===== src/rtl/check_event_pkg.sv =====
// Shared types and constants for the check event logger.
//
// Contents:
//   N_LANES_DEF / TS_W_DEF / DEPTH_DEF : default sizes for the top and the FIFO.
//   ptr_w()                            : width of a FIFO pointer.
//                                        One bit wider than the address,
//                                        so full and empty can be told apart.
//   PTR_W                              : pointer width at the default depth.
//   ev_rec_t                           : one failure record at the default sizes.
package check_event_pkg;

    localparam int N_LANES_DEF = 4;
    localparam int TS_W_DEF    = 16;
    localparam int DEPTH_DEF   = 8;

    function automatic int ptr_w(input int depth);
        return $clog2(depth) + 1;
    endfunction

    localparam int PTR_W = ptr_w(DEPTH_DEF);

    typedef struct packed {
        logic [TS_W_DEF-1:0]    ts;
        logic [N_LANES_DEF-1:0] mask;
    } ev_rec_t;

endpackage


===== src/rtl/check_event_log_if.sv =====
// Record output stream of check_event_log.
// This is a first-word-fall-through valid/ready stream.
//
// Signals:
//   out_valid : a record is presented (the FIFO is not empty).
//   out_ready : the reader accepts the presented record.
//   out_mask  : failing-lane mask of the presented record.
//   out_ts    : timestamp of the presented record.
// The master modport is the logger. The slave modport is the reader.
interface check_event_log_if #(
    parameter int N_LANES = 4,
    parameter int TS_W    = 16
) ();
    logic               out_valid;
    logic               out_ready;
    logic [N_LANES-1:0] out_mask;
    logic [TS_W-1:0]    out_ts;

    modport master (output out_valid, out_mask, out_ts, input out_ready);
    modport slave  (input out_valid, out_mask, out_ts, output out_ready);
endinterface


===== src/rtl/check_event_fifo.sv =====
// Generic synchronous first-word-fall-through FIFO.
//
// Ports:
//   clk, rst      : clock, asynchronous active-high reset.
//   push_i/wdata_i: write request and data.
//                   Ignored when full, unless a pop frees a slot in the same cycle.
//   pop_i         : consume the head entry. Ignored when empty.
//   flush_i       : synchronous clear. Takes priority over push and pop.
//   rdata_o       : head entry. Reads as 0 while empty.
//   full_o, empty_o, count_o : status flags and occupancy.
module check_event_fifo
    import check_event_pkg::*;
#(
    parameter int WIDTH = 20,
    parameter int DEPTH = 8
) (
    input  logic                      clk,
    input  logic                      rst,
    input  logic                      push_i,
    input  logic                      pop_i,
    input  logic                      flush_i,
    input  logic [WIDTH-1:0]          wdata_i,
    output logic [WIDTH-1:0]          rdata_o,
    output logic                      full_o,
    output logic                      empty_o,
    output logic [ptr_w(DEPTH)-1:0]   count_o
);
    localparam int PB = ptr_w(DEPTH);
    localparam int AW = PB - 1;

    logic [WIDTH-1:0] mem_q [DEPTH];
    logic [PB-1:0]    wr_ptr_q, wr_ptr_d;
    logic [PB-1:0]    rd_ptr_q, rd_ptr_d;
    logic             do_push, do_pop;

    // The top pointer bit is a wrap flag.
    // When the address bits match, equal wrap flags mean empty and differing flags mean full.
    assign empty_o = (wr_ptr_q == rd_ptr_q);
    assign full_o  = (wr_ptr_q[AW] != rd_ptr_q[AW]) &&
                     (wr_ptr_q[AW-1:0] == rd_ptr_q[AW-1:0]);
    assign count_o = wr_ptr_q - rd_ptr_q;

    assign do_pop  = pop_i & ~empty_o;
    assign do_push = push_i & (~full_o | do_pop);

    always_comb begin
        // NOTE: every always_comb output gets a default first so no path leaves it unassigned (no latch).
        wr_ptr_d = wr_ptr_q;
        rd_ptr_d = rd_ptr_q;
        if (flush_i) begin
            wr_ptr_d = '0;
            rd_ptr_d = '0;
        end else begin
            if (do_push) wr_ptr_d = wr_ptr_q + PB'(1);
            if (do_pop)  rd_ptr_d = rd_ptr_q + PB'(1);
        end
    end

    always_ff @(posedge clk or posedge rst) begin
        // NOTE: state registers use non-blocking (<=) so every flop samples pre-edge values.
        if (rst) begin
            wr_ptr_q <= '0;
            rd_ptr_q <= '0;
        end else begin
            wr_ptr_q <= wr_ptr_d;
            rd_ptr_q <= rd_ptr_d;
        end
    end

    // NOTE: storage has no reset; the pointers alone define which entries are valid.
    always_ff @(posedge clk) begin
        if (do_push && !flush_i) mem_q[wr_ptr_q[AW-1:0]] <= wdata_i;
    end

    // Gate the head so a stale entry never shows while the FIFO is empty.
    assign rdata_o = empty_o ? '0 : mem_q[rd_ptr_q[AW-1:0]];

endmodule


===== src/rtl/check_event_log.sv =====
// Synthesizable capture of per-lane check failures.
//
// Each cycle, lane i fails when the check is enabled and !(lane_b[i] && lane_c[i]).
// A cycle with any failing lane produces a record {timestamp, mask}.
// With dedup set, a record is produced only when the mask differs from the previous cycle's mask.
// Records are queued in a FWFT FIFO and read out over out_if.
// Records lost because the FIFO is full or flushed are counted in a saturating counter.
//
// Ports:
//   clk, rst      : clock, asynchronous active-high reset.
//   en            : check enable. The timestamp runs regardless of en.
//   dedup         : log only when the failure mask changes.
//   flush         : synchronous FIFO clear. Flushed records count as dropped.
//   lane_b/lane_c : per-lane condition terms.
//   out_if        : record stream (master side).
//   count         : FIFO occupancy.
//   dropped       : saturating count of lost records.
module check_event_log
    import check_event_pkg::*;
#(
    parameter int N_LANES = N_LANES_DEF,
    parameter int DEPTH   = DEPTH_DEF,
    parameter int TS_W    = TS_W_DEF,
    parameter int DROP_W  = 8
) (
    input  logic                     clk,
    input  logic                     rst,
    input  logic                     en,
    input  logic                     dedup,
    input  logic                     flush,
    input  logic [N_LANES-1:0]       lane_b,
    input  logic [N_LANES-1:0]       lane_c,
    check_event_log_if.master        out_if,
    output logic [ptr_w(DEPTH)-1:0]  count,
    output logic [DROP_W-1:0]        dropped
);
    localparam int PB    = ptr_w(DEPTH);
    // Wide enough to hold dropped + count + 1 without overflowing before saturation.
    localparam int SUM_W = ((DROP_W > PB) ? DROP_W : PB) + 1;
    localparam logic [SUM_W-1:0] DROP_MAX = SUM_W'({DROP_W{1'b1}});

    typedef struct packed {
        logic [TS_W-1:0]    ts;
        logic [N_LANES-1:0] mask;
    } rec_t;

    logic [N_LANES-1:0] fail;
    logic [N_LANES-1:0] prev_mask_q;
    logic [TS_W-1:0]    ts_q;
    logic [DROP_W-1:0]  dropped_q, dropped_d;
    logic [SUM_W-1:0]   drop_inc, drop_sum;
    logic               push_req, pop;
    logic               fifo_full, fifo_empty;
    rec_t               wr_rec, head;

    assign fail     = {N_LANES{en}} & ~(lane_b & lane_c);
    assign push_req = (|fail) && (!dedup || (fail != prev_mask_q));
    assign pop      = ~fifo_empty & out_if.out_ready;
    assign wr_rec   = '{ts: ts_q, mask: fail};

    check_event_fifo #(
        .WIDTH (N_LANES + TS_W),
        .DEPTH (DEPTH)
    ) u_fifo (
        .clk     (clk),
        .rst     (rst),
        .push_i  (push_req),
        .pop_i   (pop),
        .flush_i (flush),
        .wdata_i (wr_rec),
        .rdata_o (head),
        .full_o  (fifo_full),
        .empty_o (fifo_empty),
        .count_o (count)
    );

    // A flush discards every queued record plus any record arriving in the same cycle.
    // Otherwise a record is lost only when it meets a full FIFO with no pop to free a slot.
    always_comb begin
        drop_inc = '0;
        if (flush) begin
            drop_inc = SUM_W'(count) + SUM_W'(push_req);
        end else if (push_req && fifo_full && !pop) begin
            drop_inc = SUM_W'(1);
        end
        drop_sum  = SUM_W'(dropped_q) + drop_inc;
        dropped_d = (drop_sum > DROP_MAX) ? {DROP_W{1'b1}} : drop_sum[DROP_W-1:0];
    end

    always_ff @(posedge clk or posedge rst) begin
        if (rst) begin
            ts_q        <= '0;
            prev_mask_q <= '0;
            dropped_q   <= '0;
        end else begin
            ts_q        <= ts_q + TS_W'(1);
            prev_mask_q <= fail;
            dropped_q   <= dropped_d;
        end
    end

    assign out_if.out_valid = ~fifo_empty;
    assign out_if.out_mask  = head.mask;
    assign out_if.out_ts    = head.ts;
    assign dropped          = dropped_q;

endmodule


===== src/flat_wrapper.sv =====
// flat-port wrapper written by rule: the top's interface ports become plain ports
module check_event_log_flat import check_event_pkg::*;
#(
    parameter int N_LANES = N_LANES_DEF,
    parameter int DEPTH   = DEPTH_DEF,
    parameter int TS_W    = TS_W_DEF,
    parameter int DROP_W  = 8
)
  (clk, rst, en, dedup, flush, lane_b, lane_c, count, dropped, out_if_out_valid, out_if_out_mask, out_if_out_ts, out_if_out_ready);
  check_event_log_if #(.N_LANES(N_LANES), .TS_W(TS_W)) out_if_i ();
  input  logic clk;
  input  logic rst;
  input  logic en;
  input  logic dedup;
  input  logic flush;
  input  logic [N_LANES-1:0] lane_b;
  input  logic [N_LANES-1:0] lane_c;
  output logic [ptr_w(DEPTH)-1:0] count;
  output logic [DROP_W-1:0] dropped;
  output wire logic [$bits(out_if_i.out_valid)-1:0] out_if_out_valid;
  output wire logic [$bits(out_if_i.out_mask)-1:0] out_if_out_mask;
  output wire logic [$bits(out_if_i.out_ts)-1:0] out_if_out_ts;
  input wire logic [$bits(out_if_i.out_ready)-1:0] out_if_out_ready;
  assign out_if_out_valid = out_if_i.out_valid;
  assign out_if_out_mask = out_if_i.out_mask;
  assign out_if_out_ts = out_if_i.out_ts;
  assign out_if_i.out_ready = out_if_out_ready;
  check_event_log #(.N_LANES(N_LANES), .DEPTH(DEPTH), .TS_W(TS_W), .DROP_W(DROP_W)) u_core (.clk(clk), .rst(rst), .en(en), .dedup(dedup), .flush(flush), .lane_b(lane_b), .lane_c(lane_c), .out_if(out_if_i), .count(count), .dropped(dropped));
endmodule

===== config.mk =====
export PLATFORM = asap7
export DESIGN_NAME = check_event_log_flat
export DESIGN_NICKNAME = d
export VERILOG_FILES = /design/src/rtl/check_event_pkg.sv /design/src/rtl/check_event_log_if.sv /design/src/rtl/check_event_fifo.sv /design/src/rtl/check_event_log.sv /design/src/flat_wrapper.sv
export SDC_FILE = /design/constraint.sdc
export NUM_CORES = 1
export LEC_CHECK = 0
export ABC_AREA = 1
export BUFFER_PORTS_ARGS = -buffer_cell BUFx3_ASAP7_75t_R
export CORE_MARGIN = 1
export CORE_UTILIZATION = 35
export CORNER = BC
export CTS_BUF_LIST = BUFx4_ASAP7_75t_R BUFx8_ASAP7_75t_R BUFx16f_ASAP7_75t_R
export DETAILED_ROUTE_END_ITERATION = 10
export HOLD_SLACK_MARGIN = 15.0
export SLEW_MARGIN = 30
export SYNTH_ARGS = -nofsm -noshare
export SYNTH_HDL_FRONTEND = slang
export SYNTH_SLANG_ARGS = --single-unit

===== constraint.sdc =====
# times in ps, capacitances in fF
create_clock -name clk -period 500 [get_ports clk]
set_input_delay 50 -clock clk [delete_from_list [all_inputs] [get_ports clk]]
set_output_delay 50 -clock clk [all_outputs]
set_load 0.5 [all_outputs]

=== Word-level counts from Yosys, hierarchy flattened ===
Memories as Yosys holds them, arrays and structs flattened.
Index checks and enable logic that the tools add are counted.

* Register bits: 36
* Latch bits: 0
* RAM bits: 160
* ROM bits: 0
* Output and inout bits: 33
* Word-level logic and storage cells: 48
* Memories: 1

* $add $sub $neg: 6
* Multipliers: 0
* Div/mod/pow operators: 0
* Order comparisons: 1
* Equal/unequal tests: 4
* Shift-type cells: 0
* Muxes and demuxes: 10
* Bitwise gates (word level): 9
* Reduce and logical (&&, ||, !) cells: 12

{| class="wikitable"
|+ Memory list
! memory !! words !! bits a word !! read ports !! clocked after memory_dff !! wr ports !! line !! text
|-
| u_core.u_fifo.mem_q || 8 || 20 || 1 || 0 || 1 || check_event_fifo.sv:31 || <nowiki>logic [WIDTH-1:0] mem_q [DEPTH];</nowiki>
|}

{| class="wikitable"
|+ Operator list
! operator !! number
|-
| 20-bit 2-to-1 mux || 1
|-
| 16-bit by 1-bit adder with 16-bit output, second input constant || 1
|-
| 4-bit 2-to-1 mux || 4
|-
| 8-bit by 9-bit adder with 9-bit output || 1
|-
| 9-bit by 8-bit > comparator with 1-bit output, second input constant || 1
|-
| 9-bit 2-to-1 mux || 1
|-
| 4-bit by 1-bit adder with 4-bit output, second input constant || 2
|-
| 4-bit bitwise AND || 2
|-
| 8-bit 2-to-1 mux || 1
|-
| 4-bit by 1-bit adder with 5-bit output || 1
|-
| 1-bit logical AND || 5
|-
| 4-bit == test || 1
|-
| 4-bit != test || 1
|-
| 4-bit inverter || 1
|-
| 2-bit nonzero test || 2
|-
| 4-bit OR reduction || 1
|-
| 4-bit subtractor || 1
|-
| 1-bit bitwise AND || 3
|-
| 3-bit == test || 1
|-
| 1-bit zero test || 3
|-
| 1-bit 2-to-1 mux || 3
|-
| 1-bit inverter || 2
|-
| 1-bit logical OR || 1
|-
| 1-bit != test || 1
|-
| 1-bit bitwise OR || 1
|}

=== Longest topological paths before layout ===
* Word-level depth: 13
* Mapped depth: 18

=== By module ===
From an unflattened synthesis, not the netlist that was laid out.

* Cell total of the unflattened synthesis: 1296
* Area, all modules: 165.935 µm²

{| class="wikitable"
|+ Modules (own cells, without submodules)
! module !! times used !! cells each !! area an instance (µm²)
|-
| check_event_fifo || 1 || 1106 || 139.822
|-
| check_event_log || 1 || 190 || 26.113
|}

=== Least setup slack after synthesis ===
OpenSTA, ideal clock, no wires.

* Kind: register to register
* Start: register u_core.u_fifo.rd_ptr_q[0]
* End: register u_core.dropped_q[4] (netlist: u_core.dropped[4])
* Arrival time: 377.4 ps
* Required time: 484.8 ps
* Path slack: 107.3 ps
* Cell stages (with the launch flop): 16
* Clock period less this slack: 392.7 ps
* Cells stage by stage: DFFASRHQNx1 BUFx2 BUFx2 BUFx2 NOR2x1 FAx1 FAx1 NOR2x1 NAND3x1 NOR2x1 NAND2x2 NOR2x1 INVx1 AND2x2 XOR2x2 NAND2x1

* Longest elaborated chain between the ends: 10

{| class="wikitable"
|+ RTL lines
! element !! line !! text
|-
| start, declared || check_event_fifo.sv:33 || <nowiki>logic [PB-1:0] rd_ptr_q, rd_ptr_d;</nowiki>
|-
| start signal, assigned || check_event_fifo.sv:66 || <nowiki>rd_ptr_q <= rd_ptr_d;</nowiki>
|-
| branches (longest 6 deep; another with 4-bit by 1-bit adder with 5-bit output) || -- ||
|-
| 9-bit 2-to-1 mux * || check_event_log.sv:81 || <nowiki>if (flush) begin</nowiki>
|-
| 8-bit by 9-bit adder with 9-bit output * || check_event_log.sv:86 || <nowiki>drop_sum = SUM_W'(dropped_q) + drop_inc;</nowiki>
|-
| 9-bit by 8-bit > comparator with 1-bit output || check_event_log.sv:87 || <nowiki>dropped_d = (drop_sum > DROP_MAX) ? {DROP_W{1'b1}} : drop_sum[DROP_W-1:0];</nowiki>
|-
| 8-bit 2-to-1 mux * || check_event_log.sv:87 ||
|-
| net u_core.dropped_d[4] || check_event_log.sv:50 || <nowiki>logic [DROP_W-1:0] dropped_q, dropped_d;</nowiki>
|-
| end signal, assigned || check_event_log.sv:98 || <nowiki>dropped_q <= dropped_d;</nowiki>
|-
| end, declared || check_event_log.sv:50 ||
|}

Mark *: on every way through the listed nets, which the timed path passes.
A chain may end at the register's enable or synchronous reset.

=== Worst setup path in the final report ===
* Start: register u_core.u_fifo.rd_ptr_q[0]
* End: output port out_if_out_ts[7]

* Longest elaborated chain between the ends: 2

{| class="wikitable"
|+ RTL lines
! element !! line !! text
|-
| memory 8 x 20 bit / 4-bit == test (equally long branches) || -- ||
|-
| 20-bit 2-to-1 mux * || check_event_fifo.sv:76 || <nowiki>assign rdata_o = empty_o ? '0 : mem_q[rd_ptr_q[AW-1:0]];</nowiki>
|-
| end, declared || flat_wrapper.sv:22 || <nowiki>output wire logic [$bits(out_if_i.out_ts)-1:0] out_if_out_ts;</nowiki>
|}

Every way passes the cells marked *; elsewhere a longest branch is shown, timed or not.

==> implementation parameters <==
Parameter                              Value

Synthesis
  Most used DFF post-synth ... DFFHQNx1
  Leading cell types by total area after synthesis ... DFFHQNx1 34%, AO21x1 19%, NOR2x1 12%, DFFASRHQNx1 10%, NAND2x1 3.1%
  Post-Synthesis Cells ... 1023
  Unique masters post-synth ... 33
  Sequential fraction of the synthesis area ... 44.2%
  Mapped cell area ... 136 sq um
  Number of warning messages in the yosys log ... 1
  Fraction of synthesized cell area taken by the top area cell type ... 34.2%
  Yosys top cell by area ... DFFHQNx1
  Share of flip-flops with an asynchronous set or reset ... 18.4%
  Avg Cell Area, Syn ... 0.133 sq um
  FF+latch count, synth ... 196

Setup path
  Max Fanout on Critical Path ... 81
  CP Capture Type ... primary output
  FF-to-FF path depth ... 13
  Critical path class ... flip-flop to primary output
  Required time of the worst setup path ... 450 ps
  Arrival time reported for the critical path endpoint ... 382 ps
  Launching element type of the critical path ... flip-flop

Global routing
  Largest net degree at the start of global routing ... 82
  Global-route wire length before repair ... 4.14 mm
  Via count of the first global-routing pass ... 8018
  Overall global routing resource usage ... 6.81%
  Sum of overflow across all layers after global routing ... 0

Floorplanning
  Core Region ... 382 sq um
  Starting Density ... 35.7%
  Die Outline Area ... 472 sq um
  FP Rows ... 72
  Horizontal die dimension ... 21.7 microns
  Number of top-level pins ... 47
  Chip height ... 21.7 microns

Clock tree
  Clk sinks ... 196
  Setup fix buffers added after clock tree synthesis ... 0
  Clock buffer count from CTS ... 17
  Gates resized, CTS repair ... 0
  Clock latency at the later pin of the worst-skew pair ... 81 ps
  Root buffer cell ... BUFx4
  CTS clock-pin slew for the worst setup and hold paths ... 13 ps
  Deepest clock path buffer count ... 2
  CTS tree ... built
  H-Tree Depth ... 4

Pwr
  Worst IR Drop VDD ... 0.00539 V
  Static Leakage ... 88.2 nW
  Power density over the cells ... 18200 nW/um^2

STA
  Minimum clock period ... 432 ps
  Count of endpoints failing setup in the final report ... 0
  Post-route fraction of the period consumed by the critical path ... 86.4%
  Worst slew margin relative to its limit ... 37.3%
  Worst clock skew ... 6.74 ps
  Summed negative setup slack over all endpoints ... 0 ps
  Least-Margin Pin Slew ... 201 ps
  Max Transition Viols Final ... 0
  Highest attainable clock frequency ... 2.32 GHz
  Setup ws final ... 68.2 ps
  Hold Violations, Final ... 0
  Final hold slack ... 17.3 ps
  Setup repair after global routing missed its margin ... false

Worst hold path
  HP Class ... primary input to async pin

Final layout
  Layout cell share with drive strength beyond 1 ... 16.7%
  Sequential cell area ... 60.3 sq um
  # diodes ... 0
  Layout Nets ... 1108
  Total of fill cells in the finished design ... 1846
  Area growth, synth to finish ... 11.5%
  Area of the multi-input gates ... 67.8 sq um

Place
  Global placement routability congestion ... 0.524
  HPWL reported at the end of detailed placement ... 1.52 mm
  Quantity of I/O buffers inserted on ports ... 46
  Pre-CTS WS ... 118 ps

Routing
  Routed wirelength normalized by instance count ... 2.10 microns
  Count of unresolved DRC violations after routing ... 0
  Pre-antenna DRT Iters ... 3
  Total routed wirelength ... 2.62 mm
  Vias per cell ... 6.93
  Total number of vias ... 8641
  Count of routing violations after the opening detailed-route iteration ... 173
  Post-detailed-route count of antenna-violating nets ... 0

Outcome
  Status ... completed

Job
  MaxCap Viol Count ... 0
-- sequential cells by signal, indices dropped and copies added, names as in the netlist --
name and count:
u_core.u_fifo.mem_q 160, u_core.ts_q 16, u_core.dropped 8, u_core.prev_mask_q 4, u_core.u_fifo.rd_ptr_q 4, u_core.u_fifo.wr_ptr_q 4
-- power by group --
part / leakage (nW) / switching [mW] / total, mW / internal, mW
clock: 7.01 / 0.272 / 0.641 / 0.369
combinational: 53.3 / 0.472 / 1.00 / 0.533
sequential: 27.8 / 0.162 / 1.13 / 0.964
total: 88.2 / 0.906 / 2.77 / 1.87
-- metrics by stage --
stage / util (%) / instance area, sq um / power (mW) / instances
detailed placement: 37.2 / 142 / 2.15 / 1193
CTS: 39.8 / 152 / 2.79 / 1247
finish: 39.8 / 152 / 2.77 / 1247
global placement: 37.2 / 142 / 2.15 / 1193
floorplan: - / 138 / 1.98 / 1058
global route: 39.8 / 152 / 2.87 / 1247
-- worst paths after layout --
| check | from | to | slack, ps |
|---|---|---|---|
| max in group asynchronous | rst | u_core.ts_q[2]$_DFF_PP0_ | 444 |
| setup / recovery | u_core.u_fifo.rd_ptr_q[0]$_DFFE_PP0P_ | out_if_out_ts[7] | 68 |
| min in group clk | en | u_core.prev_mask_q[3]$_DFF_PP0_ | 17 |
| hold reg to reg | u_core.ts_q[0]$_DFF_PP0_ | u_core.ts_q[0]$_DFF_PP0_ | 38 |
| setup reg to reg | u_core.u_fifo.wr_ptr_q[0]$_DFFE_PP0P_ | u_core.dropped[5]$_DFF_PP0_ | 111 |
| hold / removal | rst | u_core.dropped[7]$_DFF_PP0_ | 17 |
-- cell type report --
class                           instances  share of cell area [%]
Clock buffer                           19                    3.87
Clock inverter                         13                    1.52
Inverter                               57                    1.69
Multi-Input combinational cell        699                    44.6
Sequential cell                       196                    39.7
Tap cell                              144                    2.76
Tie cell                               36                    1.04
Timing Repair Buffer                   83                    4.80
-- cells by family after synthesis --
group	after synthesis	synth area share [%]
AO/OA/AOI/OAI	380	26.9
XOR/XNOR	26	3.08
flip-flops	196	44.2
AND/OR/NAND/NOR	289	19.2
other	1	0.0321
adder cells (fa/ha/maj)	4	0.599
buffers and inverters	127	5.98
-- cells in the final DEF (no fill, tap or decap), drive strengths merged --
cell	instances
DFFHQN	160
DFFASRHQN	36
AO21	293
XNOR2	5
OAI22	1
NAND3	3
OR3	1
AO32	1
OR5	2
FA	4
AOI21	29
TIEHI	36
AND2	13
INV	65
CKINVDC	5
AOI211	20
OAI21	14
XOR2	21
AND3	35
OA21	22
NOR2	181
NAND2	53
NOR3	1
BUF	102
-- cells in the mapped netlist (2+ instances only) --
master	instances
NAND3x1	3
FAx1	4
INVx2	2
DFFASRHQNx1	36
BUFx6f	4
XNOR2x2	4
NAND2x1	48
AOI21x1	29
NAND2x2	5
OAI21x1	14
INVx1	54
BUFx3	14
OA21x2	22
AND2x2	12
OR5x1	2
NOR2x1	180
AO21x1	293
AND3x1	34
AOI211x1	20
BUFx2	52
DFFHQNx1	160
XOR2x2	20
-- repair_timing --
| action | 4_1_cts | 5_1_grt |
|---|---|---|
| setup endpoints to repair | 0 | 0 |
| hold buffers | 22 | 0 |
| endpoints found under the hold margin | 56 | 0 |
-- routing by layer --
| metal | GRT usage (%) | wire length (microns) | vias to the layer above | share of wire (%) |
|---|---|---|---|---|
| M1 | - | - | 3488 | - |
| M2 | 15.7 | 1110 | 4811 | 42 |
| M3 | 14.1 | 1320 | 286 | 50 |
| M4 | 1.61 | 136 | 56 | 5.2 |
| M5 | 1.66 | 53 | 0 | 2.0 |
| M6 | 0 | 0 | 0 | 0 |
| M7 | 0 | 0 | - | 0 |
-- worst max-delay path: stages (launching register included) --
cell and delay [ps]:
DFFASRHQNx1 50, BUFx3 70, INVx2 39, BUFx6f 32, AO21x1 24, AO21x1 16
AND3x1 13, AOI211x1 12, BUFx3 19
No activity file was read; power rests on OpenSTA's default activity.
